The PDK used here is IHP SG13G2 with a modified .lib file: the timing, capacitance and power values were changed, while the .lef, .gds and wire RC files are unchanged. All results below are for the modified .lib, and differ from what the original PDK gives.

## config.mk

```make
export PLATFORM = ihp-sg13g2
export DESIGN_NAME = aes_host_link_flat
export DESIGN_NICKNAME = d
export VERILOG_FILES = /design/src/rtl/aes_host_link_if.sv /design/src/rtl/aes_host_link.sv /design/src/flat_wrapper.sv
export SDC_FILE = /design/constraint.sdc
export NUM_CORES = 1
export LEC_CHECK = 0
export ABC_AREA = 0
export BUFFER_PORTS_ARGS = -buffer_cell sg13g2_buf_2
export CORE_MARGIN = 20
export CORE_UTILIZATION = 52
export CTS_CLUSTER_DIAMETER = 60
export CTS_CLUSTER_SIZE = 8
export DETAILED_ROUTE_END_ITERATION = 6
export HOLD_SLACK_MARGIN = 0.15
export LIB_FILES = /design/modified/sg13g2_stdcell_typ_1p20V_25C.lib
export PLACE_DENSITY = 0.76
export SETUP_SLACK_MARGIN = 0.4
export SLEW_MARGIN = 25
export SYNTH_ARGS = -nofsm -noshare
export SYNTH_HDL_FRONTEND = slang
export SYNTH_SLANG_ARGS = --single-unit
```

## constraint.sdc

```tcl
create_clock -name clk -period 10.8 [get_ports clk]
set_input_delay 1.08 -clock clk [delete_from_list [all_inputs] [get_ports clk]]
set_output_delay 1.08 -clock clk [all_outputs]
set_load 0.005 [all_outputs]
```

## src/rtl/aes_host_link_if.sv

```systemverilog
// Byte-stream and encryptor-side signal bundle for aes_host_link.
// slave = the link block itself, master = the host/encryptor environment.
interface aes_host_link_if;
    logic [7:0]   i_byte;
    logic         i_byte_valid;
    logic         o_byte_ready;
    logic         o_start;
    logic         i_load;
    logic [127:0] o_data;
    logic         o_data_received_text;
    logic         o_data_received_key;
    logic         i_send;
    logic [127:0] i_cipher_text;
    logic [7:0]   o_byte;
    logic         o_byte_valid;
    logic         i_byte_ready;
    logic         o_done;

    modport slave (
        input  i_byte, i_byte_valid, i_load, i_send, i_cipher_text, i_byte_ready,
        output o_byte_ready, o_start, o_data, o_data_received_text,
               o_data_received_key, o_byte, o_byte_valid, o_done
    );

    modport master (
        output i_byte, i_byte_valid, i_load, i_send, i_cipher_text, i_byte_ready,
        input  o_byte_ready, o_start, o_data, o_data_received_text,
               o_data_received_key, o_byte, o_byte_valid, o_done
    );
endinterface

```

## src/rtl/aes_host_link.sv

```systemverilog
// Host-side link partner for the AES encryptor: collects text/key bytes, serves load, drains ciphertext.
// Optional: HOST_LINK_KEY_REUSE_EN keeps the last key so later blocks only need 16 text bytes.
module aes_host_link (
    input  logic              clk,
    input  logic              reset,
    aes_host_link_if.slave    bus
);
    localparam int unsigned BYTE_W = 8;
    localparam int unsigned BLK_W  = 128;
    localparam int unsigned ICNT_W = 5;
    localparam int unsigned OCNT_W = 4;

    typedef enum logic [2:0] {
        S_COLLECT, S_START, S_WAIT_LOAD, S_SEND_TEXT,
        S_SEND_KEY, S_WAIT_SEND, S_DRAIN, S_DONE
    } state_t;

    state_t              r_state, w_state_next;
    logic [ICNT_W-1:0]   r_in_cnt, w_in_cnt_next;
    logic [OCNT_W-1:0]   r_out_cnt, w_out_cnt_next;
    logic [BLK_W-1:0]    r_text, w_text_next;
    logic [BLK_W-1:0]    r_key, w_key_next;
    logic [BLK_W-1:0]    r_shift, w_shift_next;

    logic                r_byte_ready, w_byte_ready_next;
    logic                r_start, w_start_next;
    logic                r_rx_text, w_rx_text_next;
    logic                r_rx_key, w_rx_key_next;
    logic [BLK_W-1:0]    r_data, w_data_next;
    logic [BYTE_W-1:0]   r_byte, w_byte_next;
    logic                r_byte_valid, w_byte_valid_next;
    logic                r_done, w_done_next;

    logic                w_key_valid;
    logic                w_byte_take;
    logic                w_byte_give;
    logic                w_last_in;

`ifdef HOST_LINK_KEY_REUSE_EN
    logic r_key_valid;

    always_ff @(posedge clk or posedge reset) begin
        if (reset)                      r_key_valid <= 1'b0;
        else if (r_state == S_SEND_KEY) r_key_valid <= 1'b1;
    end

    assign w_key_valid = r_key_valid;
`else
    assign w_key_valid = 1'b0;
`endif

    // Ready/valid are only ever high in COLLECT/DRAIN, so they double as state qualifiers.
    assign w_byte_take = r_byte_ready & bus.i_byte_valid;
    assign w_byte_give = r_byte_valid & bus.i_byte_ready;
    assign w_last_in   = w_key_valid ? (r_in_cnt == ICNT_W'(15)) : (r_in_cnt == ICNT_W'(31));

    always_comb begin
        w_state_next   = r_state;
        w_in_cnt_next  = r_in_cnt;
        w_out_cnt_next = r_out_cnt;
        w_text_next    = r_text;
        w_key_next     = r_key;
        w_shift_next   = r_shift;

        case (r_state)
            S_COLLECT: begin
                if (w_byte_take) begin
                    // Shift-in gives big-endian order: first byte ends up in [127:120].
                    if (r_in_cnt[ICNT_W-1]) w_key_next  = {r_key[BLK_W-BYTE_W-1:0], bus.i_byte};
                    else                    w_text_next = {r_text[BLK_W-BYTE_W-1:0], bus.i_byte};
                    if (w_last_in) begin
                        w_in_cnt_next = '0;
                        w_state_next  = S_START;
                    end else begin
                        w_in_cnt_next = r_in_cnt + ICNT_W'(1);
                    end
                end
            end
            S_START:     w_state_next = S_WAIT_LOAD;
            S_WAIT_LOAD: if (bus.i_load) w_state_next = S_SEND_TEXT;
            S_SEND_TEXT: w_state_next = S_SEND_KEY;
            S_SEND_KEY:  w_state_next = S_WAIT_SEND;
            S_WAIT_SEND: begin
                if (bus.i_send) begin
                    w_shift_next = bus.i_cipher_text;
                    w_state_next = S_DRAIN;
                end
            end
            S_DRAIN: begin
                if (w_byte_give) begin
                    w_shift_next   = {r_shift[BLK_W-BYTE_W-1:0], BYTE_W'(0)};
                    w_out_cnt_next = r_out_cnt + OCNT_W'(1);
                    if (r_out_cnt == OCNT_W'(15)) w_state_next = S_DONE;
                end
            end
            S_DONE:  w_state_next = S_COLLECT;
            default: w_state_next = S_COLLECT;
        endcase

        // Outputs are decoded from the next state so they register in step with it.
        w_byte_ready_next = (w_state_next == S_COLLECT);
        w_start_next      = (w_state_next == S_START);
        w_rx_text_next    = (w_state_next == S_SEND_TEXT);
        w_rx_key_next     = (w_state_next == S_SEND_KEY);
        w_byte_valid_next = (w_state_next == S_DRAIN);
        w_done_next       = (w_state_next == S_DONE);
        w_byte_next       = w_byte_valid_next ? w_shift_next[BLK_W-1 -: BYTE_W] : BYTE_W'(0);
        w_data_next       = w_rx_text_next ? w_text_next :
                            w_rx_key_next  ? w_key_next  : BLK_W'(0);
    end

    always_ff @(posedge clk or posedge reset) begin
        if (reset) begin
            r_state      <= S_COLLECT;
            r_in_cnt     <= '0;
            r_out_cnt    <= '0;
            r_text       <= '0;
            r_key        <= '0;
            r_shift      <= '0;
            r_byte_ready <= 1'b0;
            r_start      <= 1'b0;
            r_rx_text    <= 1'b0;
            r_rx_key     <= 1'b0;
            r_data       <= '0;
            r_byte       <= '0;
            r_byte_valid <= 1'b0;
            r_done       <= 1'b0;
        end else begin
            r_state      <= w_state_next;
            r_in_cnt     <= w_in_cnt_next;
            r_out_cnt    <= w_out_cnt_next;
            r_text       <= w_text_next;
            r_key        <= w_key_next;
            r_shift      <= w_shift_next;
            r_byte_ready <= w_byte_ready_next;
            r_start      <= w_start_next;
            r_rx_text    <= w_rx_text_next;
            r_rx_key     <= w_rx_key_next;
            r_data       <= w_data_next;
            r_byte       <= w_byte_next;
            r_byte_valid <= w_byte_valid_next;
            r_done       <= w_done_next;
        end
    end

    assign bus.o_byte_ready         = r_byte_ready;
    assign bus.o_start              = r_start;
    assign bus.o_data_received_text = r_rx_text;
    assign bus.o_data_received_key  = r_rx_key;
    assign bus.o_data               = r_data;
    assign bus.o_byte               = r_byte;
    assign bus.o_byte_valid         = r_byte_valid;
    assign bus.o_done               = r_done;
endmodule

```

## src/flat_wrapper.sv

```systemverilog
// flat-port wrapper written by rule: the top's interface ports become plain ports
module aes_host_link_flat 
  (clk, reset, bus_i_byte, bus_i_byte_valid, bus_i_load, bus_i_send, bus_i_cipher_text, bus_i_byte_ready, bus_o_byte_ready, bus_o_start, bus_o_data, bus_o_data_received_text, bus_o_data_received_key, bus_o_byte, bus_o_byte_valid, bus_o_done);
  aes_host_link_if bus_i ();
  input  logic clk;
  input  logic reset;
  input wire logic [$bits(bus_i.i_byte)-1:0] bus_i_byte;
  input wire logic [$bits(bus_i.i_byte_valid)-1:0] bus_i_byte_valid;
  input wire logic [$bits(bus_i.i_load)-1:0] bus_i_load;
  input wire logic [$bits(bus_i.i_send)-1:0] bus_i_send;
  input wire logic [$bits(bus_i.i_cipher_text)-1:0] bus_i_cipher_text;
  input wire logic [$bits(bus_i.i_byte_ready)-1:0] bus_i_byte_ready;
  output wire logic [$bits(bus_i.o_byte_ready)-1:0] bus_o_byte_ready;
  output wire logic [$bits(bus_i.o_start)-1:0] bus_o_start;
  output wire logic [$bits(bus_i.o_data)-1:0] bus_o_data;
  output wire logic [$bits(bus_i.o_data_received_text)-1:0] bus_o_data_received_text;
  output wire logic [$bits(bus_i.o_data_received_key)-1:0] bus_o_data_received_key;
  output wire logic [$bits(bus_i.o_byte)-1:0] bus_o_byte;
  output wire logic [$bits(bus_i.o_byte_valid)-1:0] bus_o_byte_valid;
  output wire logic [$bits(bus_i.o_done)-1:0] bus_o_done;
  assign bus_i.i_byte = bus_i_byte;
  assign bus_i.i_byte_valid = bus_i_byte_valid;
  assign bus_i.i_load = bus_i_load;
  assign bus_i.i_send = bus_i_send;
  assign bus_i.i_cipher_text = bus_i_cipher_text;
  assign bus_i.i_byte_ready = bus_i_byte_ready;
  assign bus_o_byte_ready = bus_i.o_byte_ready;
  assign bus_o_start = bus_i.o_start;
  assign bus_o_data = bus_i.o_data;
  assign bus_o_data_received_text = bus_i.o_data_received_text;
  assign bus_o_data_received_key = bus_i.o_data_received_key;
  assign bus_o_byte = bus_i.o_byte;
  assign bus_o_byte_valid = bus_i.o_byte_valid;
  assign bus_o_done = bus_i.o_done;
  aes_host_link u_core (.clk(clk), .reset(reset), .bus(bus_i));
endmodule
```

## ihp-sg13g2_excerpts/config.mk

```make
# Some lines of ihp-sg13g2/config.mk
# A value set with ?= is a default, which the design's own settings replace.
export DONT_USE_CELLS += \
sg13g2_lgcp_1 \
sg13g2_sighold \
sg13g2_slgcp_1 \
sg13g2_dfrbp_2
export IO_PLACER_V ?= Metal2
export IO_PLACER_H ?= Metal3
export CORE_MARGIN ?= 17.5
export PLACE_DENSITY ?= 0.65
export MIN_ROUTING_LAYER    ?= Metal2
export MAX_ROUTING_LAYER    ?= Metal5
```

## ihp-sg13g2_excerpts/tech.lef

```lef
# Some lines of ihp-sg13g2/lef/sg13g2_tech.lef
LAYER Metal1
  TYPE ROUTING ;
  DIRECTION HORIZONTAL ;
  PITCH 0.42 ;
  WIDTH 0.16 ;
END Metal1
LAYER Metal2
  TYPE ROUTING ;
  DIRECTION VERTICAL ;
  PITCH 0.48 ;
  WIDTH 0.20 ;
END Metal2
LAYER Metal3
  TYPE ROUTING ;
  DIRECTION HORIZONTAL ;
  PITCH 0.42 ;
  WIDTH 0.20 ;
END Metal3
LAYER Metal4
  TYPE ROUTING ;
  DIRECTION VERTICAL ;
  PITCH 0.48 ;
  WIDTH 0.20 ;
END Metal4
LAYER Metal5
  TYPE ROUTING ;
  DIRECTION HORIZONTAL ;
  PITCH 0.42 ;
  WIDTH 0.20 ;
END Metal5
# Some lines of ihp-sg13g2/lef/sg13g2_stdcell.lef
SITE CoreSite
  CLASS CORE ;
  SIZE 0.48 BY 3.78 ;
END CoreSite
```

## ihp-sg13g2_excerpts/setRC.tcl

```tcl
# Some lines of ihp-sg13g2/setRC.tcl
# kohm/um and pF/um, for estimates until the routed wires are extracted.
set_layer_rc -layer Metal2 -resistance 2.53519E-03 -capacitance 1.69121E-04
set_layer_rc -layer Metal3 -resistance 1.54329E-03 -capacitance 1.82832E-04
set_layer_rc -layer Metal4 -resistance 6.31424E-04 -capacitance 1.66454E-04
set_layer_rc -layer Metal5 -resistance 6.84051E-04 -capacitance 8.57431E-05
set_wire_rc -signal -resistance 2.07259E-03 -capacitance 1.73072E-04
set_wire_rc -clock -resistance 2.48603E-03 -capacitance 1.44812E-04
```

## ihp-sg13g2_excerpts/modified/cells.lib

```liberty
/* Modified .lib (not the original IHP SG13G2 values) */
/* Excerpt of the modified library that the flow read. Cells: for some kinds of gate, the type with
   the most total area after synthesis of run 1. Some cells of the worst setup path after synthesis
   of run 1 are included. Some of that path's arcs have their delay table, with only the index
   points near the path's slews and loads. The other tables are samples, cut to their first index
   points. Other cells, attributes and tables are omitted. */
/* /design/modified/sg13g2_stdcell_typ_1p20V_25C.lib (modified) */
library (sg13g2_stdcell_typ_1p20V_25C) {
  delay_model : table_lookup;
  capacitive_load_unit (1,pf);
  leakage_power_unit : "1pW";
  time_unit : "1ns";
  voltage_unit : "1V";
  input_threshold_pct_fall : 50;
  input_threshold_pct_rise : 50;
  nom_voltage : 1.2;
  output_threshold_pct_fall : 50;
  output_threshold_pct_rise : 50;
  slew_lower_threshold_pct_fall : 20;
  slew_lower_threshold_pct_rise : 20;
  slew_upper_threshold_pct_fall : 80;
  slew_upper_threshold_pct_rise : 80;
  power_lut_template (POWER_7x7ds1) {
    variable_1 : input_transition_time;
    variable_2 : total_output_net_capacitance;
  }
  lu_table_template (TIMING_DELAY_7x7ds1) {
    variable_1 : input_net_transition;
    variable_2 : total_output_net_capacitance;
  }
  power_lut_template (passive_POWER_7x1ds1) {
    variable_1 : input_transition_time;
  }
  cell (sg13g2_a22oi_1) {
    area : 10.8486;
    cell_leakage_power : 230.516;
    pin (Y) {
      direction : "output";
      function : "!((A1*A2)+(B1*B2))";
      max_capacitance : 0.3;
      timing () {
        related_pin : "A1";
        timing_sense : negative_unate;
        timing_type : combinational;
        cell_rise (TIMING_DELAY_7x7ds1) {
          index_1 ("0.0186, 0.0966, 0.174");
          index_2 ("0.001, 0.0234, 0.039");
          values ( \
            "0.0551568, 0.189261, 0.281256", \
            "0.0836686, 0.223233, 0.315608", \
            "0.100624, 0.251511, 0.344712" \
          );
        }
      }
      internal_power () {
        related_pin : "B2";
        rise_power (POWER_7x7ds1) {
          index_1 ("0.0186, 0.0966");
          index_2 ("0.001, 0.0234, 0.039");
          values ( \
            "0.00360572, 0.0039462, 0.00392977", \
            "0.00323674, 0.00363113, 0.00371532" \
          );
        }
      }
    }
    pin (A1) {
      direction : "input";
      capacitance : 0.00260703;
    }
    pin (A2) {
      direction : "input";
      capacitance : 0.00260038;
    }
    pin (B1) {
      direction : "input";
      capacitance : 0.00255181;
    }
    pin (B2) {
      direction : "input";
      capacitance : 0.00253293;
    }
  }
  cell (sg13g2_and2_1) {
    area : 9.072;
    cell_leakage_power : 213.296;
    pin (X) {
      direction : "output";
      function : "(A*B)";
      max_capacitance : 0.3;
      timing () {
        related_pin : "B";
        timing_sense : positive_unate;
        timing_type : combinational;
        cell_fall (TIMING_DELAY_7x7ds1) {
          index_1 ("0.0186, 0.0966");
          index_2 ("0.001, 0.0234");
          values ( \
            "0.0847938, 0.162792", \
            "0.134365, 0.213923" \
          );
        }
      }
    }
    pin (A) {
      direction : "input";
      capacitance : 0.00266969;
    }
    pin (B) {
      direction : "input";
      capacitance : 0.00266293;
    }
  }
  cell (sg13g2_buf_16) {
    area : 45.36;
    cell_leakage_power : 1662.47;
    pin (X) {
      direction : "output";
      function : "A";
      max_capacitance : 4.8;
      timing () {
        related_pin : "A";
        timing_sense : positive_unate;
        timing_type : combinational;
        cell_fall (TIMING_DELAY_7x7ds1) {
          index_1 ("0.0186, 0.0966, 0.174");
          index_2 ("0.001, 0.3744");
          values ( \
            "0.0789036, 0.16195", \
            "0.125196, 0.20986", \
            "0.155933, 0.243149" \
          );
        }
      }
    }
    pin (A) {
      direction : "input";
      capacitance : 0.0179024;
    }
  }
  cell (sg13g2_buf_2) {
    area : 9.072;
    pin (X) {
      direction : "output";
      function : "A";
      max_capacitance : 0.6;
      timing () {
        related_pin : "A";
        timing_sense : positive_unate;
        timing_type : combinational;
        cell_fall (TIMING_DELAY_7x7ds1) {
          index_1 ("0.0186, 0.0966");
          index_2 ("0.001, 0.0468");
          values ( \
            "0.0763096, 0.15321", \
            "0.121661, 0.200186" \
          );
        }
      }
    }
    pin (A) {
      direction : "input";
      capacitance : 0.00275022;
    }
  }
  cell (sg13g2_buf_4) {
    area : 14.5152;
    pin (X) {
      direction : "output";
      function : "A";
      max_capacitance : 1.2;
      timing () {
        related_pin : "A";
        timing_sense : positive_unate;
        timing_type : combinational;
        cell_fall (TIMING_DELAY_7x7ds1) {
          index_1 ("0.0186, 0.0966");
          index_2 ("0.001, 0.0936");
          values ( \
            "0.0780558, 0.158308", \
            "0.124806, 0.206319" \
          );
        }
      }
    }
    pin (A) {
      direction : "input";
      capacitance : 0.00388726;
    }
  }
  cell (sg13g2_dfrbpq_1) {
    area : 48.9888;
    cell_leakage_power : 801.51;
    pin (Q) {
      direction : "output";
      function : "IQ";
      max_capacitance : 0.3;
      timing () {
        related_pin : "CLK";
        timing_sense : non_unate;
        timing_type : rising_edge;
        cell_rise (TIMING_DELAY_7x7ds1) {
          index_1 ("0.0186, 0.0966, 0.174");
          index_2 ("0.001, 0.0234, 0.039");
          values ( \
            "0.181322, 0.257005, 0.307252", \
            "0.224904, 0.301254, 0.351635", \
            "0.25468, 0.33089, 0.381258" \
          );
        }
      }
    }
    pin (CLK) {
      direction : "input";
      capacitance : 0.00285277;
      internal_power () {
        rise_power (passive_POWER_7x1ds1) {
          index_1 ("0.0186, 0.0966, 0.174");
          values ( \
            "0.0109363, 0.0105539, 0.01058" \
          );
        }
      }
    }
    pin (D) {
      direction : "input";
      capacitance : 0.00146221;
    }
    pin (RESET_B) {
      direction : "input";
      capacitance : 0.00523926;
    }
    ff (IQ,IQN) {
      clear : "RESET_B'";
      clocked_on : "CLK";
      next_state : "D";
    }
  }
  cell (sg13g2_inv_1) {
    area : 5.4432;
    cell_leakage_power : 80.0141;
    pin (Y) {
      direction : "output";
      function : "!(A)";
      max_capacitance : 0.3;
      timing () {
        related_pin : "A";
        timing_sense : negative_unate;
        timing_type : combinational;
        cell_rise (TIMING_DELAY_7x7ds1) {
          index_1 ("0.0186, 0.0966, 0.174");
          index_2 ("0.001, 0.0234");
          values ( \
            "0.0178913, 0.0738603", \
            "0.0346551, 0.11082", \
            "0.0430296, 0.140096" \
          );
        }
      }
    }
    pin (A) {
      direction : "input";
      capacitance : 0.00249468;
    }
  }
  cell (sg13g2_mux2_1) {
    area : 18.144;
    cell_leakage_power : 460.654;
    pin (X) {
      direction : "output";
      function : "(!S*A0)+(S*A1)";
      max_capacitance : 0.3;
      timing () {
        related_pin : "A0";
        timing_sense : positive_unate;
        timing_type : combinational;
        cell_rise (TIMING_DELAY_7x7ds1) {
          index_1 ("0.0186, 0.0966, 0.174");
          index_2 ("0.001, 0.0234");
          values ( \
            "0.0917597, 0.173782", \
            "0.133007, 0.215416", \
            "0.161076, 0.244522" \
          );
        }
      }
      internal_power () {
        related_pin : "S";
        rise_power (POWER_7x7ds1) {
          index_1 ("0.0186, 0.0966");
          index_2 ("0.001, 0.0234");
          values ( \
            "0.00862293, 0.0089845", \
            "0.00853616, 0.00887939" \
          );
        }
      }
    }
    pin (A0) {
      direction : "input";
      capacitance : 0.00244688;
    }
    pin (A1) {
      direction : "input";
      capacitance : 0.00253846;
    }
    pin (S) {
      direction : "input";
      capacitance : 0.00444427;
    }
  }
  cell (sg13g2_nand2_1) {
    area : 7.2576;
    cell_leakage_power : 163.304;
    pin (Y) {
      direction : "output";
      function : "!(A*B)";
      max_capacitance : 0.3;
    }
    pin (A) {
      direction : "input";
      capacitance : 0.00268391;
    }
    pin (B) {
      direction : "input";
      capacitance : 0.00276965;
    }
  }
  cell (sg13g2_nand2b_1) {
    area : 9.072;
    pin (Y) {
      direction : "output";
      function : "!(!A_N*B)";
      max_capacitance : 0.3;
      timing () {
        related_pin : "A_N";
        timing_sense : positive_unate;
        timing_type : combinational;
        cell_fall (TIMING_DELAY_7x7ds1) {
          index_1 ("0.0186, 0.0966, 0.174");
          index_2 ("0.001, 0.0234");
          values ( \
            "0.0864574, 0.218987", \
            "0.130904, 0.264252", \
            "0.158479, 0.292237" \
          );
        }
      }
    }
    pin (A_N) {
      direction : "input";
      capacitance : 0.00208523;
    }
    pin (B) {
      direction : "input";
      capacitance : 0.00281359;
    }
  }
  cell (sg13g2_nor2_1) {
    area : 7.2576;
    cell_leakage_power : 103.654;
    pin (Y) {
      direction : "output";
      function : "!(A+B)";
      max_capacitance : 0.3;
      timing () {
        related_pin : "A";
        timing_sense : negative_unate;
        timing_type : combinational;
        cell_rise (TIMING_DELAY_7x7ds1) {
          index_1 ("0.0186, 0.0966, 0.174");
          index_2 ("0.001, 0.0234");
          values ( \
            "0.0348168, 0.143521", \
            "0.0544568, 0.169353", \
            "0.0651284, 0.191893" \
          );
        }
      }
    }
    pin (A) {
      direction : "input";
      capacitance : 0.00273661;
    }
    pin (B) {
      direction : "input";
      capacitance : 0.00262715;
    }
  }
  cell (sg13g2_o21ai_1) {
    area : 9.072;
    cell_leakage_power : 281.141;
    pin (Y) {
      direction : "output";
      function : "!((A1+A2)*B1)";
      max_capacitance : 0.3;
      timing () {
        related_pin : "A2";
        timing_sense : negative_unate;
        timing_type : combinational;
        cell_rise (TIMING_DELAY_7x7ds1) {
          index_1 ("0.0186, 0.0966");
          index_2 ("0.001, 0.0234");
          values ( \
            "0.0637473, 0.235837", \
            "0.0958082, 0.274671" \
          );
        }
      }
    }
    pin (A1) {
      direction : "input";
      capacitance : 0.00407958;
    }
    pin (A2) {
      direction : "input";
      capacitance : 0.00404213;
    }
    pin (B1) {
      direction : "input";
      capacitance : 0.00388365;
    }
  }
  cell (sg13g2_or4_1) {
    area : 14.5152;
    cell_leakage_power : 134.038;
    pin (X) {
      direction : "output";
      function : "(A+B+C+D)";
      max_capacitance : 0.3;
      timing () {
        related_pin : "A";
        timing_sense : positive_unate;
        timing_type : combinational;
        cell_rise (TIMING_DELAY_7x7ds1) {
          index_1 ("0.0186, 0.0966, 0.174");
          index_2 ("0.001, 0.0234");
          values ( \
            "0.0547155, 0.111125", \
            "0.0896103, 0.145896", \
            "0.113723, 0.171009" \
          );
        }
      }
    }
    pin (A) {
      direction : "input";
      capacitance : 0.00253609;
    }
    pin (B) {
      direction : "input";
      capacitance : 0.00244721;
    }
    pin (C) {
      direction : "input";
      capacitance : 0.0024151;
    }
    pin (D) {
      direction : "input";
      capacitance : 0.00233464;
    }
  }
  cell (sg13g2_xnor2_1) {
    area : 14.5152;
    cell_leakage_power : 373.953;
    pin (Y) {
      direction : "output";
      function : "!(A^B)";
      max_capacitance : 0.3;
      timing () {
        related_pin : "A";
        timing_sense : non_unate;
        timing_type : combinational;
        cell_rise (TIMING_DELAY_7x7ds1) {
          index_1 ("0.0186, 0.0966, 0.174");
          index_2 ("0.001, 0.0234, 0.039");
          values ( \
            "0.0734347, 0.25166, 0.373068", \
            "0.110616, 0.295087, 0.416987", \
            "0.133714, 0.332595, 0.455548" \
          );
        }
      }
    }
    pin (A) {
      direction : "input";
      capacitance : 0.00505961;
    }
    pin (B) {
      direction : "input";
      capacitance : 0.00457948;
    }
  }
}
```

The following results are with the modified .lib, not the original.
==> The excerpt's cells in the synthesized netlist of run 1 <==
{ "synth_cells_by_type": {"columns": ["lib_cell", "count", "area_um2"], "rows": [
  ["dfrbpq_1", 538, 26356.0],
  ["mux2_1", 256, 4644.9],
  ["a22oi_1", 246, 2668.8],
  ["inv_1", 249, 1355.4],
  ["o21ai_1", 121, 1097.7],
  ["buf_16", 14, 635.0],
  ["buf_2", 33, 299.4],
  ["nand2_1", 29, 210.5],
  ["buf_4", 10, 145.2],
  ["xnor2_1", 7, 101.6],
  ["nor2_1", 10, 72.6],
  ["and2_1", 4, 36.3],
  ["nand2b_1", 3, 27.2],
  ["or4_1", 1, 14.5],
  ["other types (15)", 90, 1224.7],
  ["total", 1611, 38889.6]
]} }

==> Cell delays on the worst setup path before layout of run 1 <==
No wires, ideal clock.
{ "synth_launch": {"kind": "input -> register", "input_arrival_ns": 1.0800} }
{ "synth_arcs": {"columns": ["lib_cell", "arc", "edges", "input_transition_ns", "fanout", "load_pF", "arc_delay_ns"], "rows": [
  ["and2_1", "B->X", "fall->fall", 0.0000, 1, 0.0037, 0.0824],
  ["buf_4", "A->X", "fall->fall", 0.0318, 8, 0.0207, 0.1031],
  ["and2_1", "A->X", "fall->fall", 0.0389, 1, 0.0027, 0.0958],
  ["buf_2", "A->X", "fall->fall", 0.0287, 2, 0.0109, 0.0989],
  ["nand2b_1", "A_N->Y", "fall->fall", 0.0380, 1, 0.0088, 0.1440],
  ["buf_8", "A->X", "fall->fall", 0.0953, 4, 0.0288, 0.1369],
  ["buf_16", "A->X", "fall->fall", 0.0360, 10, 0.0784, 0.1065],
  ["buf_8", "A->X", "fall->fall", 0.0388, 10, 0.0382, 0.1072],
  ["o21ai_1", "A2->Y", "fall->rise", 0.0380, 1, 0.0014, 0.0752]
]} }
{ "synth_capture": {"t_arrival_ns": 2.0299, "required_time_ns": 10.6509, "setup_slack_ns": 8.6210} }

The following results are with the modified .lib, not the original.
==> results.toml, run 1 <==
[clock_network]
cts_setup_buffers = 0
cts_buffer_depth = 3
cts.sinks = 538
cts_tree = "built"
cts_root_buf = "buf_8"
cts_buffers = 88
worstSkewPairLatency_ns = 0.53
cts.hold.buffers_added = 0
htree_levels = 4
clk_pin_slew_worst_paths_ns = 0.03
cts_resized = 0

[floorplan]
rows = 71
core-area_um2 = 73300
initial_core_util_pct = 53.07
die_w_um = 313.5
die_area_um2 = 98290
io_pins = 284
taps = 0
fp.dieH_um = 313.5

[timing]
worst_pin_slew_ns = 0.3483
finalClockSkew_ns = 0.009078
drv_fanout = 1
fin_tns_setup_ns = 0
fmax_ghz = 0.3197
period_needed_ns = 3.128
grt_setup_unrepaired = "false"
final.setup.worst_slack_ns = 7.672
maxSlewViolCount = 0
setup_viol = 0
slew_headroom_pct = 86.11
finalHoldViolations = 0
hold_ws_ns = 0.3352
fin_crit_sh_pct = 28.96

[layout]
drive_gt1_share_pct = 18.61
nNetsFinal = 2247
syn2layout_area_growth_pct = 17.87
final_cells = 2123
stdcell_area_um2 = 45850
diodes = 0
fillers = 3268

[min_path]
hold-path-cell-count = 2
hold_path_end = "u_core.bus.o_data[124]$_DFF_PP0_"
hold_path_class = "reg -> reg"
hp-start = "u_core.r_text[124]$_DFF_PP0_"

[setup_path]
end_kind = "register"
r2r_setup_slack_ns = 8.03
critPathKind = "in -> reg"
cp-start-kind = "input port"
crit_arrival_ns = 3.52
r2r-start = "u_core.r_state[2]$_DFF_PP0_"
crit_required_ns = 11.19
path_max_fanout = 8
worst-r2r-cell-count = 9
rr_endpoint = "u_core.r_key[81]$_DFF_PP0_"

[place]
placed_cells_incl_taps = 2015
placed_cell_area_um2 = 41250
routabilityCongestion = 0.5596
dp_hpwl_um = 53500
port_buffers = 283
pre_cts_slack_ns = 7.157

[logic_synthesis]
synth_comb_area_leader = "multiplexers"
synth_top_area_share_pct = 67.77
synth-compound-area-share_pct = 10.02
synth.top_cells.by_area = "dfrbpq_1 (68%), mux2_1 (12%), a22oi_1 (6.9%), inv_1 (3.5%), o21ai_1 (2.8%)"
postSynthAreaPerCell_um2 = 24.15
ys_seq_area_share_pct = 67.77
synthXorXnorAreaFrac_pct = 0.3732
synth_cell_types = 29
syn_area_um2 = 38900
synth.mux.area_fraction_pct = 11.94
synth_nets = 1753
synth_top_cell_by_area = "dfrbpq_1"
synthSimpleGateAreaFrac_pct = 1.568
syn_inst = 1611
netlist_top_cells_count = "dfrbpq_1 (538), mux2_1 (256), inv_1 (249)"
synth-seq-cells = 538
synth_flop_cell = "dfrbpq_1"
synth.most_common_cell = "dfrbpq_1"
ys_warn_count = 1

[pwr]
vdd_drop_max_mv = 2.342
p_leak_nw = 3104
p_per_area_nw_per_um2 = 121.1

[global_routing]
grt_remaining_overflow = 0
antenna_found_initial = 0
grt_pass1_wl_um = 107800
grt_pass1_vias = 14603
grt_usage_pct = 9.215
grt_max_degree = 17

[drt]
first_pass_iters = 4
post_drt_wl_per_cell_um = 33.22
viasPerCell = 6.517
drtAntennaViolNets = 0
drtIter0Drc = 778
vias = 13835
wirelength_um = 70530
post-route-drc-count = 0

[run]
cap_viol_max_count = 0

[outcome]
outcome = "complete, but fails checks"
violations = "max-fanout violations"
placed cells by master, fill, tap and decap left out, drive strengths merged, types with 2 or more instances in the layout:
cell,Yosys,routed
nand2b,5,5
buf,109,618
nand4,2,2
nor2b,4,4
nor3,7,7
a21oi,8,8
a22oi,246,246
o21ai,121,121
a221oi,4,4
nor4,3,3
mux2,256,256
and2,4,4
xor2,3,3
inv,249,252
dfrbpq,538,538
xnor2,7,7
nor2,10,10
nand2,30,30
and3,2,2
per-stage QoR:
step / utilization (%) / power (W)
2_1_floorplan: - / 0.003660
3_5_place_dp: 56.28 / 0.003729
5_1_grt: 62.55 / 0.005715
3_3_place_gp: 56.28 / 0.003704
4_1_cts: 62.55 / 0.005565
6_report: 62.55 / 0.005551
worst max-delay path by stage:
stage	from	end	slack [ns]
global placement	bus_i_byte_valid	u_core.r_key[81]$_DFF_PP0_	7.28
global route	bus_i_byte_valid	u_core.r_key[82]$_DFF_PP0_	7.53
finish	bus_i_byte_valid	u_core.r_key[81]$_DFF_PP0_	7.67
CTS	bus_i_byte_valid	u_core.r_key[81]$_DFF_PP0_	7.70
floorplan	reset	u_core.bus.o_byte[0]$_DFF_PP0_	1.17
detailed placement	bus_i_byte_valid	u_core.r_key[70]$_DFF_PP0_	7.16
per-layer routing:
metal	vias up	track usage (%)	wire, µm
Metal3	298	14.02	30030
Metal4	4	0.2433	2211
Metal2	6527	23.62	38250
Metal1	7006	-	-
Metal5	-	0	45
report_power, final:
part	switching, W	internal (W)	total, W
sequential	0.000124	0.00312	0.00324
combinational	0.000264	0.000201	0.000466
clock	0.000623	0.00122	0.00184
total	0.00101	0.00454	0.00555
layout make-up:
cell class	instances	area (µm²)	share of cell area, %
clock buffers	105	4574	9.976
clock inverters	3	21.77	0.04749
inverters	249	1355	2.956
multi-input cells	715	9306	20.30
flip-flops and latches	538	26360	57.48
repair buffers	513	4237	9.240
sequential cells by signal, indices dropped and copies added, names as in the netlist:
signal,count
u_core.bus.o_byte,8
u_core.bus.o_byte_ready,1
u_core.bus.o_byte_valid,1
u_core.bus.o_data,128
u_core.bus.o_data_received_key,1
u_core.bus.o_data_received_text,1
u_core.bus.o_done,1
u_core.bus.o_start,1
u_core.r_in_cnt,5
u_core.r_key,128
u_core.r_out_cnt,4
u_core.r_shift,128
u_core.r_state,3
u_core.r_text,128
cells by family (layout without fill, tap and decap cells):
kind of cell,Yosys count,after routing
mux,256,256
flops,538,538
simple gates,70,70
compound gates,379,379
xor+xnor,10,10
buf+inv,358,870
worst max-delay path, cell delays in order:
cell	delay (ns)
buf_2	0.11
inv_1	0.05
nor4_2	0.19
and2_1	0.29
buf_1	0.30
buf_1	0.33
buf_1	0.32
buf_1	0.26
buf_1	0.32
mux2_1	0.27
(Power assumes the default switching activity.)
==> run 2, diff against run 1 <==
--- a/config.mk
+++ b/config.mk
@@ -8,13 +8,13 @@
 export ABC_AREA = 0
 export BUFFER_PORTS_ARGS = -buffer_cell sg13g2_buf_2
 export CORE_MARGIN = 20
-export CORE_UTILIZATION = 52
+export CORE_UTILIZATION = 51
 export CTS_CLUSTER_DIAMETER = 60
 export CTS_CLUSTER_SIZE = 8
 export DETAILED_ROUTE_END_ITERATION = 6
 export HOLD_SLACK_MARGIN = 0.15
 export LIB_FILES = /design/modified/sg13g2_stdcell_typ_1p20V_25C.lib
-export PLACE_DENSITY = 0.76
+export PLACE_DENSITY = 0.77
 export SETUP_SLACK_MARGIN = 0.4
 export SLEW_MARGIN = 25
 export SYNTH_ARGS = -nofsm -noshare
==> constraint.sdc (replaced) <==
create_clock -name clk -period 2.8 [get_ports clk]
set_input_delay 0.28 -clock clk [delete_from_list [all_inputs] [get_ports clk]]
set_output_delay 0.28 -clock clk [all_outputs]
set_load 0.005 [all_outputs]
The following results are with the modified .lib, not the original.
==> run 2 against run 1 <==
Effect of this change:
- the flow still finishes with violations (max-fanout violations)
- design area increased by 6.0%
- sequential power increased to 3.9 times the previous value
- global-route usage increased by 0.88 points
- clock skew decreased by 0.0013 ns
- sequential share of layout area decreased by 3.2 points
- non-clock buffer count increased by 172
==> results.toml, run 2 (same netlist as run 1, synthesis figures left out) <==
[timing]
finalClockSkew_ns = 0.007807
fin_tns_setup_ns = 0
slew_headroom_pct = 85.24
fmax_ghz = 0.4544
drv_fanout = 1
finalHoldViolations = 0
maxSlewViolCount = 0
setup_viol = 0
worst_pin_slew_ns = 0.3701
period_needed_ns = 2.201
fin_crit_sh_pct = 78.59
grt_setup_unrepaired = "false"
final.setup.worst_slack_ns = 0.5995
hold_ws_ns = 0.3343

[global_routing]
grt_usage_pct = 10.09
grt_remaining_overflow = 0
grt_use_metal2_pct = 25.57
antenna_found_initial = 0
grt_pass1_vias = 15752
grt_pass1_wl_um = 117700
grt_util_metal3_pct = 14.59
metal4_usage_pct = 1.454
grt_max_degree = 17
top_usage_layer = "Metal2"

[setup_path]
path_max_fanout = 8
r2r-start = "u_core.r_state[2]$_DFF_PP0_"
end_kind = "register"
critPathKind = "reg -> reg"
cp-start-kind = "register"
crit_required_ns = 3.16
crit_arrival_ns = 2.56
r2r_setup_slack_ns = 0.60
rr_endpoint = "u_core.r_shift[101]$_DFFE_PP0P_"
worst-r2r-cell-count = 7

[place]
routabilityCongestion = 0.5589
pre_cts_slack_ns = 0.5889
port_buffers = 283
dp_hpwl_um = 54380
placed_cells_incl_taps = 2046

[pwr]
clockPowerShare_pct = 33.1
p_per_area_nw_per_um2 = 449.0
p_sw_w = 0.004120
vdd_drop_max_mv = 5.866
p_sw_share_pct = 18.88
combPwrFrac_pct = 9.3
p_leak_nw = 3098
p_int_w = 0.01769
seq_power_share_pct = 57.6

[layout]
syn2layout_area_growth_pct = 24.92
nNetsFinal = 2421
diodes = 0
final_cells = 2299
layout_common_cells = "dfrbpq_1 (538), buf_2 (305), mux2_1 (256), inv_1 (248), a22oi_1 (246)"
final_common_cell = "dfrbpq_1"
drive_gt1_share_pct = 18.66

[clock_network]
cts_buffers = 90
clk_pin_slew_worst_paths_ns = 0.03
cts_tree = "built"
worstSkewPairLatency_ns = 0.54
cts.sinks = 538
cts_buffer_depth = 3
htree_levels = 4
cts_root_buf = "buf_8"

[drt]
drtIter0Drc = 1002
drtAntennaViolNets = 0
vias = 15057
first_pass_iters = 5
post_drt_wl_per_cell_um = 34.23
viasPerCell = 6.549
wirelength_um = 78700
post-route-drc-count = 0

[floorplan]
io_pins = 284
die_area_um2 = 99970
core-area_um2 = 75120
die_w_um = 316.2
initial_core_util_pct = 51.79
rows = 72
taps = 0
fp.dieH_um = 316.2

[run]
cap_viol_max_count = 0

[outcome]
violations = "max-fanout violations"
outcome = "complete, but fails checks"

[min_path]
hold_path_class = "reg -> reg"
hp-start = "u_core.r_out_cnt[3]$_DFFE_PP0P_"
hold_path_end = "u_core.bus.o_done$_DFF_PP0_"
hold-path-cell-count = 2
[run 2: final cells by class]
class / instances / area (µm²)
fill: 3187 / 26520
sequential: 538 / 26360
multi-input combinational: 715 / 9313
timing repair buffer: 685 / 6878
clock buffer: 106 / 4627
inverter: 249 / 1368
clock inverter: 6 / 50.80
[run 2: power groups by stage]
stage                     clock network [W]  registers (W)  logic, W
after CTS                           0.00725         0.0125   0.00195
final                               0.00722         0.0126   0.00202
after global placement                    0         0.0126   0.00175
after detailed placement                  0         0.0126   0.00181
after global routing                0.00755         0.0126   0.00222
after floorplan                           0         0.0124   0.00143
[run 2: metal layers]
metal	vias up	routed length (µm)
Metal5	-	14
Metal4	4	5644
Metal3	563	31860
Metal2	7118	41180
Metal1	7372	-
[run 2: how the worst max path moves through the flow]
| stage | start | end | cells after the start |
|---|---|---|---|
| CTS | u_core.r_state[2]$_DFF_PP0_ | u_core.r_shift[96]$_DFFE_PP0P_ | 8 |
| global route | u_core.r_state[2]$_DFF_PP0_ | u_core.r_shift[101]$_DFFE_PP0P_ | 7 |
| finish | u_core.r_state[2]$_DFF_PP0_ | u_core.r_shift[101]$_DFFE_PP0P_ | 7 |
| detailed placement | u_core.r_state[2]$_DFF_PP0_ | u_core.r_shift[96]$_DFFE_PP0P_ | 8 |
| floorplan | reset | u_core.bus.o_byte[0]$_DFF_PP0_ | 1 |
| global placement | bus_i_send | u_core.r_shift[87]$_DFFE_PP0P_ | 8 |
[run 2: timing repair]
action | CTS | global route
endpoints found under the hold margin | 168 | 0
setup buffers | 0 | 0
hold buffers | 141 | 0
resized for setup | 0 | 2
endpoints found under the setup margin | 0 | 16
[run 2: through the flow]
stage | utilization (%) | area (µm²) | power [W]
floorplan | - | 38910 | 0.01384
global placement | 55.39 | 41610 | 0.01434
detailed placement | 55.39 | 41610 | 0.01443
CTS | 64.68 | 48590 | 0.02173
global route | 64.69 | 48590 | 0.02242
finish | 64.69 | 48590 | 0.02182
[run 2: critical path: stages (launching register included)]
cell and delay, ns:
dfrbpq_1 0.21, buf_1 0.19, and3_1 0.34, nand2_2 0.25, nand2b_2 0.21, buf_1 0.30
buf_1 0.32, o21ai_1 0.19
==> run 3, diff against run 2 <==
--- a/config.mk
+++ b/config.mk
@@ -5,16 +5,16 @@
 export SDC_FILE = /design/constraint.sdc
 export NUM_CORES = 1
 export LEC_CHECK = 0
-export ABC_AREA = 0
+export ABC_AREA = 1
 export BUFFER_PORTS_ARGS = -buffer_cell sg13g2_buf_2
 export CORE_MARGIN = 20
-export CORE_UTILIZATION = 51
+export CORE_UTILIZATION = 52
 export CTS_CLUSTER_DIAMETER = 60
 export CTS_CLUSTER_SIZE = 8
 export DETAILED_ROUTE_END_ITERATION = 6
 export HOLD_SLACK_MARGIN = 0.15
 export LIB_FILES = /design/modified/sg13g2_stdcell_typ_1p20V_25C.lib
-export PLACE_DENSITY = 0.77
+export PLACE_DENSITY = 0.74
 export SETUP_SLACK_MARGIN = 0.4
 export SLEW_MARGIN = 25
 export SYNTH_ARGS = -nofsm -noshare
==> constraint.sdc (replaced) <==
create_clock -name clk -period 2.13 [get_ports clk]
set_input_delay 0.213 -clock clk [delete_from_list [all_inputs] [get_ports clk]]
set_output_delay 0.213 -clock clk [all_outputs]
set_load 0.005 [all_outputs]
The following results are with the modified .lib, not the original.
==> run 3 against run 2 <==
Effect of this change:
- register-to-register slack got worse by 0.13 ns
- synthesized cell count increased by 73%
- via count increased by 33%
- sequential share of layout area decreased by 6.3 points
- clock skew about the same
- non-clock buffer count increased by 68
- first-iteration DRC count increased by 12%
- largest power group unchanged
- the flow still finishes with violations (max-fanout violations)
- global-route usage increased by 0.67 points
- clock power increased by 31%
- maximum frequency increased by 33%
==> results.toml, run 3 <==
[drt]
dr_wl_metal4_um = 3454
wirelength_um = 94390
drtAntennaViolNets = 0
drtIter0Drc = 1122
post-route-drc-count = 0
top_layer_used = "Metal4"
wl_metal3_um = 39710
post_drt_wl_per_cell_um = 26.79
vias = 20033
drt-metal2-wl_um = 51230
viasPerCell = 5.686
first_pass_iters = 5

[logic_synthesis]
synth.top_cells.by_area = "dfrbpq_1 (58%), nor2_1 (17%), nor3_1 (6.6%), inv_1 (4.1%), buf_8 (3.3%)"
postSynthAreaPerCell_um2 = 16.29
ys_warn_count = 1
synth-seq-cells = 538
synth_flop_cell = "dfrbpq_1"
synth_top_cell_by_area = "dfrbpq_1"
syn_inst = 2791
netlist_top_cells_count = "nor2_1 (1094), dfrbpq_1 (538), inv_1 (340)"
ys_seq_area_share_pct = 57.95
synth_cell_types = 22
syn_area_um2 = 45480
synth_nets = 2933
synth.most_common_cell = "nor2_1"
synth_top_area_share_pct = 57.95

[pwr]
power_w = 0.03708
p_leak_nw = 3410
p_per_area_nw_per_um2 = 673.9
vdd_drop_max_mv = 14.11

[place]
port_buffers = 283
dp_hpwl_um = 70600
routabilityCongestion = 0.5569

[floorplan]
die_w_um = 335.7
rows = 77
fp.dieH_um = 335.7
die_area_um2 = 112700
taps = 0
core-area_um2 = 85920
initial_core_util_pct = 52.93
io_pins = 284

[global_routing]
grt_pass1_wl_um = 144300
antenna_found_initial = 0
grt_max_degree = 17
grt_pass1_vias = 20597
grt_usage_pct = 10.76
grt_remaining_overflow = 0

[setup_path]
crit_required_ns = 2.42
cp-start-kind = "register"
r2r_setup_slack_ns = 0.47
end_kind = "register"
r2r-start = "u_core.bus.o_byte_ready$_DFF_PP0_"
critPathKind = "reg -> reg"
rr_endpoint = "u_core.bus.o_data[76]$_DFF_PP0_"
path_max_fanout = 8
worst-r2r-cell-count = 9
crit_arrival_ns = 1.95

[timing]
period_needed_ns = 1.659
fin_tns_setup_ns = 0
drv_fanout = 1
finalClockSkew_ns = 0.007450
fmax_ghz = 0.6029
slew_headroom_pct = 87.08
worst_pin_slew_ns = 0.3240
setup_viol = 0
finalHoldViolations = 0
maxSlewViolCount = 0
grt_setup_unrepaired = "true"
fin_crit_sh_pct = 77.87

[outcome]
violations = "max-fanout violations"
outcome = "complete, but fails checks"

[min_path]
hold-path-cell-count = 5
hold_path_end = "u_core.r_in_cnt[0]$_DFFE_PP0P_"
hp-start = "bus_i_byte_valid"
hold_path_class = "in -> reg"

[clock_network]
cts_tree = "built"
worstSkewPairLatency_ns = 0.43
cts.sinks = 538
cts_buffers = 89
cts_buffer_depth = 3
cts_root_buf = "buf_16"
htree_levels = 4
clk_pin_slew_worst_paths_ns = 0.03

[layout]
final_common_cell = "nor2_1"
diodes = 0
drive_gt1_share_pct = 18.51
layout_common_cells = "nor2_1 (1093), dfrbpq_1 (536), inv_1 (339), buf_2 (337), nor3_1 (329)"
syn2layout_area_growth_pct = 20.97
nNetsFinal = 3643

[run]
cap_viol_max_count = 0
run 3: cell count changes after synthesis, moves of 121 or more:
cell	before	now
nor2_1	10	1094
o21ai_1	121	0
nor2b_1	4	132
nor3_1	7	329
a22oi_1	246	8
mux2_1	256	0
run 3: area by class of cell:
| type | count | area (µm²) |
|---|---|---|
| fill | 4037 | 30900 |
| sequential | 538 | 26360 |
| multi-input combinational | 1710 | 14150 |
| timing repair buffer | 753 | 7450 |
| clock buffer | 110 | 4634 |
| inverter | 409 | 2393 |
| clock inverter | 3 | 29.03 |
run 3: worst max-delay path, stage by stage (launching register included):
cell and delay [ns]:
dfrbpq_1 0.28, nand2_2 0.18, nor3_2 0.19, buf_1 0.22
buf_2 0.21, buf_2 0.20, nor2_1 0.07, nor3_1 0.11
nor2_1 0.04, inv_1 0.03
run 3: logic make-up (layout without fill, tap and decap cells):
logic type | Yosys count | count (layout) | share of synthesized area, %
DFF | 538 | 538 | 57.95
AOI/OAI and AO/OA | 13 | 13 | 0.2906
and+or+nand+nor | 1692 | 1692 | 30.65
buffers and inverters | 543 | 1275 | 10.95
xor gates and xnor gates | 5 | 5 | 0.1596
run 3: worst max-delay path by stage:
stage / from / endpoint / depth (start not counted)
6_report: u_core.bus.o_byte_ready$_DFF_PP0_ / u_core.bus.o_data[76]$_DFF_PP0_ / 9
5_1_grt: u_core.bus.o_byte_ready$_DFF_PP0_ / u_core.bus.o_data[81]$_DFF_PP0_ / 10
4_1_cts: u_core.r_state[1]$_DFF_PP0_ / u_core.bus.o_data[46]$_DFF_PP0_ / 10
3_5_place_dp: u_core.bus.o_byte_ready$_DFF_PP0_ / u_core.bus.o_data[124]$_DFF_PP0_ / 9
3_3_place_gp: bus_i_byte_valid / u_core.bus.o_data[115]$_DFF_PP0_ / 10
2_1_floorplan: reset / u_core.bus.o_byte[0]$_DFF_PP0_ / 1
run 3: what timing repair did:
action	in CTS	in global routing
hold buffers	140	0
endpoints found under the setup margin	124	170
setup buffers	0	3
hold endpoints to repair	167	0
resized for setup	3	29
pin swaps	0	3
run 3: metal layers:
metal / GRT usage, % / vias to the layer above
Metal5: 0 / -
Metal4: 0.3661 / 0
Metal3: 15.99 / 504
Metal2: 27.96 / 9182
Metal1: - / 10347
run 3: per-stage QoR:
step	cells	util, %	hold WS [ns]	setup slack, ns	instance area [µm²]
final	3523	64.03	0.2996	0.4713	55020
after global routing	3523	64.03	0.2943	0.3857	55020
after CTS	3520	63.94	0.1983	0.3768	54940
after detailed placement	3267	55.85	0.3202	0.2617	47980
after global placement	3262	55.80	0.3155	0.3435	47950
after floorplan	2791	-	0.3049	0.5833	45490
run 3: power by group:
part | total (W) | switching (W) | internal [W]
clock | 0.00945 | 0.00323 | 0.00622
combinational | 0.00687 | 0.00390 | 0.00297
sequential | 0.0208 | 0.00126 | 0.0195
